File: config.mk
export PLATFORM = asap7
export DESIGN_NAME = ece571_alu_ctrl
export DESIGN_NICKNAME = d
export VERILOG_FILES = /design/src/rtl/ece571_cpu_pkg.sv /design/src/rtl/ece571_regfile.sv /design/src/rtl/ece571_alu_ctrl.sv
export SDC_FILE = /design/constraint.sdc
export NUM_CORES = 1
export LEC_CHECK = 0
export BUFFER_PORTS_ARGS = -buffer_cell BUFx2_ASAP7_75t_R
export CORE_MARGIN = 2
export CORE_UTILIZATION = 40
export CORNER = TC
export CTS_BUF_LIST = BUFx2_ASAP7_75t_R
export DETAILED_ROUTE_END_ITERATION = 10
export SLEW_MARGIN = 5
export SYNTH_ARGS = -nofsm -noshare
export SYNTH_HDL_FRONTEND = slang
export SYNTH_SLANG_ARGS = --single-unit
File: constraint.sdc
# times in ps, capacitances in fF
create_clock -name clk -period 1630 [get_ports clk]
set_input_delay 0 -clock clk [delete_from_list [all_inputs] [get_ports clk]]
set_output_delay 0 -clock clk [all_outputs]
set_load 2 [all_outputs]
File: src/rtl/ece571_cpu_pkg.sv
// Shared types for the ece571 CPU slice: ALU opcodes, controller FSM states
// and the packed instruction layout used by the issue/writeback controller.
package ece571_cpu_pkg;

   localparam int DEF_NREGS = 8;
   localparam int DEF_RW    = $clog2(DEF_NREGS);

   typedef enum logic [2:0] {
      OP_ADD = 3'd0,
      OP_SUB = 3'd1,
      OP_AND = 3'd2,
      OP_OR  = 3'd3,
      OP_XOR = 3'd4
   } opcode_t;

   typedef enum logic [1:0] {
      S_IDLE = 2'd0,
      S_EXEC = 2'd1,
      S_RESP = 2'd2
   } ctrl_state_t;

   typedef struct packed {
      logic [2:0]        op;
      logic [DEF_RW-1:0] rd;
      logic [DEF_RW-1:0] rs1;
      logic [DEF_RW-1:0] rs2;
   } instr_t;

   function automatic logic is_legal_op(input logic [2:0] op);
      return (op <= 3'd4);
   endfunction

endpackage

File: src/rtl/ece571_regfile.sv
// NREGS x N register file: two asynchronous read ports, a writeback port and a
// preload port. Writeback beats preload on the same index; r0 always reads 0.
module ece571_regfile #(
   parameter int N     = 32,
   parameter int NREGS = 8,
   localparam int RW   = $clog2(NREGS)
) (
   input  logic          clk,
   input  logic          reset,
   input  logic [RW-1:0] rd_addr1_i,
   output logic [N-1:0]  rd_data1_o,
   input  logic [RW-1:0] rd_addr2_i,
   output logic [N-1:0]  rd_data2_o,
   input  logic          wb_en_i,
   input  logic [RW-1:0] wb_addr_i,
   input  logic [N-1:0]  wb_data_i,
   input  logic          ld_en_i,
   input  logic [RW-1:0] ld_addr_i,
   input  logic [N-1:0]  ld_data_i
);

   logic [N-1:0] regs_q [NREGS];

   // Entry 0 is only ever cleared; the loop starts at 1 so nothing can write it.
   always_ff @(posedge clk or posedge reset) begin
      if (reset) begin
         for (int i = 0; i < NREGS; i++) begin
            regs_q[i] <= '0;
         end
      end else begin
         for (int i = 1; i < NREGS; i++) begin
            if (wb_en_i && (wb_addr_i == RW'(i))) begin
               regs_q[i] <= wb_data_i;
            end else if (ld_en_i && (ld_addr_i == RW'(i))) begin
               regs_q[i] <= ld_data_i;
            end
         end
      end
   end

   assign rd_data1_o = (rd_addr1_i == '0) ? '0 : regs_q[rd_addr1_i];
   assign rd_data2_o = (rd_addr2_i == '0) ? '0 : regs_q[rd_addr2_i];

endmodule

File: src/rtl/ece571_alu_ctrl.sv
// Issue/writeback controller for the ece571 ALU: accepts one instruction, reads
// operands, drives the ALU for one cycle, writes back and returns a response.
module ece571_alu_ctrl
   import ece571_cpu_pkg::*;
#(
   parameter int N     = 32,
   parameter int NREGS = DEF_NREGS,
   localparam int RW   = $clog2(NREGS)
) (
   input  logic              clk,
   input  logic              reset,
   input  logic              instr_valid,
   output logic              instr_ready,
   input  logic [3+3*RW-1:0] instr,
   input  logic              ld_valid,
   input  logic [RW-1:0]     ld_addr,
   input  logic [N-1:0]      ld_data,
   output opcode_t           alu_opcode,
   output logic [N-1:0]      alu_a,
   output logic [N-1:0]      alu_b,
   input  logic [N-1:0]      alu_result,
   output logic              rsp_valid,
   input  logic              rsp_ready,
   output logic [N-1:0]      rsp_data,
   output logic [RW-1:0]     rsp_rd,
   output logic              rsp_err,
   output logic              busy
);

   ctrl_state_t   state_q, state_d;
   opcode_t       alu_opcode_q, alu_opcode_d;
   logic [N-1:0]  alu_a_q, alu_a_d;
   logic [N-1:0]  alu_b_q, alu_b_d;
   logic [RW-1:0] rd_q, rd_d;
   logic          legal_q, legal_d;
   logic          rsp_valid_q, rsp_valid_d;
   logic [N-1:0]  rsp_data_q, rsp_data_d;
   logic [RW-1:0] rsp_rd_q, rsp_rd_d;
   logic          rsp_err_q, rsp_err_d;

   logic [2:0]    op_in;
   logic [RW-1:0] rd_in, rs1_in, rs2_in;
   logic [N-1:0]  rs1_val, rs2_val;
   logic          wb_en;
   logic          ready_c;

   assign op_in  = instr[3+3*RW-1 -: 3];
   assign rd_in  = instr[3*RW-1 -: RW];
   assign rs1_in = instr[2*RW-1 -: RW];
   assign rs2_in = instr[RW-1:0];

   ece571_regfile #(.N(N), .NREGS(NREGS)) u_regfile (
      .clk        (clk),
      .reset      (reset),
      .rd_addr1_i (rs1_in),
      .rd_data1_o (rs1_val),
      .rd_addr2_i (rs2_in),
      .rd_data2_o (rs2_val),
      .wb_en_i    (wb_en),
      .wb_addr_i  (rd_q),
      .wb_data_i  (alu_result),
      .ld_en_i    (ld_valid),
      .ld_addr_i  (ld_addr),
      .ld_data_i  (ld_data)
   );

   // Illegal opcodes are steered to ADD so the ALU never sees an undefined code.
   always_comb begin
      state_d      = state_q;
      alu_opcode_d = alu_opcode_q;
      alu_a_d      = alu_a_q;
      alu_b_d      = alu_b_q;
      rd_d         = rd_q;
      legal_d      = legal_q;
      rsp_valid_d  = rsp_valid_q;
      rsp_data_d   = rsp_data_q;
      rsp_rd_d     = rsp_rd_q;
      rsp_err_d    = rsp_err_q;
      wb_en        = 1'b0;
      ready_c      = 1'b0;
      case (state_q)
         S_IDLE: begin
            ready_c = 1'b1;
            if (instr_valid) begin
               legal_d      = is_legal_op(op_in);
               alu_opcode_d = is_legal_op(op_in) ? opcode_t'(op_in) : OP_ADD;
               rd_d         = rd_in;
               alu_a_d      = rs1_val;
               alu_b_d      = rs2_val;
               state_d      = S_EXEC;
            end
         end
         S_EXEC: begin
            wb_en       = legal_q && (rd_q != '0);
            rsp_valid_d = 1'b1;
            rsp_data_d  = legal_q ? alu_result : '0;
            rsp_err_d   = !legal_q;
            rsp_rd_d    = rd_q;
            state_d     = S_RESP;
         end
         S_RESP: begin
            if (rsp_ready) begin
               rsp_valid_d = 1'b0;
               rsp_err_d   = 1'b0;
               state_d     = S_IDLE;
            end
         end
         default: state_d = S_IDLE;
      endcase
   end

   always_ff @(posedge clk or posedge reset) begin
      if (reset) begin
         state_q      <= S_IDLE;
         alu_opcode_q <= OP_ADD;
         alu_a_q      <= '0;
         alu_b_q      <= '0;
         rd_q         <= '0;
         legal_q      <= 1'b0;
         rsp_valid_q  <= 1'b0;
         rsp_data_q   <= '0;
         rsp_rd_q     <= '0;
         rsp_err_q    <= 1'b0;
      end else begin
         state_q      <= state_d;
         alu_opcode_q <= alu_opcode_d;
         alu_a_q      <= alu_a_d;
         alu_b_q      <= alu_b_d;
         rd_q         <= rd_d;
         legal_q      <= legal_d;
         rsp_valid_q  <= rsp_valid_d;
         rsp_data_q   <= rsp_data_d;
         rsp_rd_q     <= rsp_rd_d;
         rsp_err_q    <= rsp_err_d;
      end
   end

   assign instr_ready = ready_c;
   assign alu_opcode  = alu_opcode_q;
   assign alu_a       = alu_a_q;
   assign alu_b       = alu_b_q;
   assign rsp_valid   = rsp_valid_q;
   assign rsp_data    = rsp_data_q;
   assign rsp_rd      = rsp_rd_q;
   assign rsp_err     = rsp_err_q;
   assign busy        = (state_q != S_IDLE);

endmodule

==> run_results.csv <==
group,metric,value,unit
yosys,synth_compound_area_share,31.7,%
critical_path,endpoint_kind,"register",
sta,fmax,1990,MHz
clocking,ctsHtreeMaxLevel,3,
yosys,syn_avg_cell_area,0.135,µm²
routing,avgRoutedWirePerCell,3.15,µm
routing,routed_wl,11500,µm
critical_path,crit_chain,"INVx2 > AND3x1 > BUFx3 > NAND2x1 > BUFx3 > OA21x2 > BUFx2",
routing,vias,30400,
critical_path,critPathBufInv,4,
sta,setup_viol,0,
run_status,failed_checks,"slew limit",
clocking,cts_setup_buffers,0,
pwr,ir_drop,1.41,mV
place,gp_congestion,0.575,
critical_path,r2r-start,"legal_q",
cells_and_area,fin_nets,3466,
place,placed_area,348,µm²
critical_path,cp.arrival,608,ps
critical_path,critPathTopFamily,"buffers and inverters",
floorplanning,die_h,32.6,µm
routing,dr_wl_m4,2060,µm
grt,grt_overflow,0,
critical_path,cp-start-kind,"register",
cells_and_area,layout-drive-gt1-share,44.0,%
clocking,cts_buffers,66,
sta,period_needed,503,ps
critical_path,worst_path_largest_cell_delay,86,ps
place,io_buffers,189,
cells_and_area,diodes,0,
grt,grt_max_degree,101,
routing,wl_m2,3770,µm
sta,fin_crit_sh,30.9,%
yosys,synthDistinctLibCells,33,
worst_hold_path,hp-class,"in2reg",
cells_and_area,fillers,4332,
critical_path,critPathMaxFanout,66,
run_status,status,"finished, violations left",
critical_path,cpMostUsedCell,"BUFx3",
clocking,cts_hold_buf,557,
pwr,powerDensity,3400,mW/mm²
critical_path,criticalPathCategory,"reg2reg",
sta,worst_pin_slew,323,ps
clocking,cts_root_buf,"BUFx2",
floorplanning,die_w,32.6,µm
routing,m3_length,5360,µm
run,drv_cap,0,
cells_and_area,layout.cells.most_common,"BUFx2",
sta,fin_skew,15.0,ps
sta,rsz0062_at_grt,"no",
yosys,synthCells,2434,
yosys,synthXorXnorAreaFrac,0,%
cells_and_area,area_growth,20.9,%
critical_path,required,1735,ps
critical_path,worst_r2r_path_depth,7,
place,place.detailed.hpwl,6360,µm
clocking,cts_tree,"built",
yosys,synth_simple_gate_area_share,19.4,%
worst_hold_path,min_from,"instr[1]",
worst_hold_path,hold_path_end,"alu_b[28]",
floorplanning,core_area,810,µm²
critical_path,r2r_slack,1127,ps
sta,tns,0,ps
routing,drcViolationCount,0,
routing,vias_per_cell,8.28,
critical_path,cp_slowest_cell,"NAND2x1",
clocking,clock-sinks,334,
clocking,worstSkewPairLatency,119,ps
pwr,leakage,0.259,µW
yosys,yosysSeqAreaShare,38.6,%
sta,slew_headroom,-1.05,%
routing,drtPass1Iterations,5,
grt,grt.total_usage,12.5,%
yosys,synth_comb_area_leader,"compound AO/OA/AOI/OAI gates",
routing,highest_layer,"M7",
grt,grt_pass1_wl,16500,µm
worst_hold_path,whs_path_depth,6,
floorplanning,initial_core_util,40.5,%
cells_and_area,fin_area,396,µm²
clocking,clockBufferDepth,3,
floorplanning,rows,105,
routing,ant_nets,0,
critical_path,r2r_end,"u_regfile.regs_q[138]",
yosys,synth_seq_cells,334,
clocking,path_clk_slew,26,ps
floorplanning,ios,190,
yosys,synth_fa_ha_area_share,0,%
routing,drt-initial-drc-count,1007,
sta,report.final.hold_viol_count,0,
yosys,syn_area,328,µm²
yosys,yosys_warnings,1,
cells_and_area,final_cell_mix,"843 x BUFx2, 334 x DFFASRHQNx1, 334 x TIEHIx1, 306 x INVx1, 293 x OA21x2",
sta,slew_viol_final,26,
floorplanning,die-area,0.00106,mm²
grt,grt_pass1_vias,26300,
==> how the worst max path moves through the flow <==
stage / cells past startpoint / slack (ps) / endpoint / from
after global placement: 6 / 1173 / u_regfile.regs_q[10] / ld_addr[1]
after CTS: 7 / 1144 / u_regfile.regs_q[138] / legal_q
after floorplan: 1 / 703 / alu_a[0] / reset
after detailed placement: 6 / 1171 / u_regfile.regs_q[11] / ld_addr[1]
after global routing: 7 / 1118 / u_regfile.regs_q[134] / legal_q
final: 7 / 1127 / u_regfile.regs_q[138] / legal_q
==> power breakdown <==
group | switching, µW | leakage, µW | internal, µW
clock network | 95.7 | 0.00620 | 51.8
logic | 324 | 0.196 | 373
registers | 92.7 | 0.0573 | 410
==> cell families (layout without fill, tap and decap cells) <==
logic type,count (synthesis),in the layout
AO/OA/AOI/OAI,848,848
AND/OR/NAND/NOR,684,684
other,1,334
buffers and inverters,567,1206
flip-flops,334,334
==> synth_stat cells <==
library cell,count,area [µm²]
AND3x4,1,0.204
INVx1,308,13.5
OA211x2,129,15.0
OAI21x1,1,0.117
NAND2x1,199,17.4
INVx3,2,0.146
BUFx4f,3,0.350
AO31x2,64,14.9
AND3x1,38,3.32
AND2x4,2,0.292
INVx2,3,0.175
AND2x2,7,0.612
AO21x1,132,11.5
NOR2x1,98,8.57
AND5x1,64,7.46
AO221x1,192,28.0
BUFx12f,1,0.262
BUFx2,213,15.5
AOI21x1,35,4.08
OR2x2,99,8.66
OA21x2,293,29.9
BUFx6f,5,0.729
DFFASRHQNx1,334,127
OR5x1,3,0.350
BUFx3,32,2.80
AOI22x1,1,0.146
NAND2x2,3,0.437
TIEHIx1,1,0.0437
OR3x1,68,5.95
OR4x1,4,0.408
AO22x1,1,0.131
AND4x1,97,9.90
AND3x2,1,0.102
==> state kept, by name, indices dropped and copies added, names as in the netlist <==
name and cells:
alu_a 32, alu_b 32, alu_opcode 3, legal_q 1, rd_q 3, rsp_data 32, rsp_err 1, rsp_rd 3
rsp_valid 1, state_q 2, u_regfile.regs_q 224
==> layout make-up <==
class | instances | area, µm² | share of cell area, %
Timing Repair Buffer | 801 | 59.3 | 15.0
Tap cell | 263 | 7.67 | 1.94
Tie cell | 334 | 14.6 | 3.69
Inverter | 313 | 13.9 | 3.50
Multi-Input combinational cell | 1532 | 168 | 42.3
Sequential cell | 334 | 127 | 32.0
Clock inverter | 9 | 0.569 | 0.143
Clock buffer | 83 | 6.05 | 1.53
==> worst min-delay path: cells and delay by family <==
kind | cells | cell delay (ps)
AO/OA/AOI/OAI | 3 | 61
buffers and inverters | 2 | 53
AND/OR/NAND/NOR | 1 | 15
==> routing by layer <==
layer  global-route usage (%)  vias up
M1                          -    10300
M2                       28.8    16500
M3                       24.3     3255
M4                       5.28      366
M5                       2.54       23
M6                      0.108        4
M7                     0.0727        -
==> through the flow <==
| stage | cells | utilization [%] | setup slack [ps] | hold slack, ps | total power [µW] |
|---|---|---|---|---|---|
| 5_1_grt | 3669 | 48.9 | 1118 | 0.162 | 1390 |
| 2_1_floorplan | 2767 | - | 703 | 9.19 | 1020 |
| 3_5_place_dp | 3003 | 42.9 | 1171 | 27.4 | 1120 |
| 6_report | 3669 | 48.9 | 1127 | 5.11 | 1350 |
| 3_3_place_gp | 3003 | 42.9 | 1173 | 27.3 | 1110 |
| 4_1_cts | 3652 | 48.8 | 1144 | 0.117 | 1330 |
No activity file was read; power rests on OpenSTA's default activity.
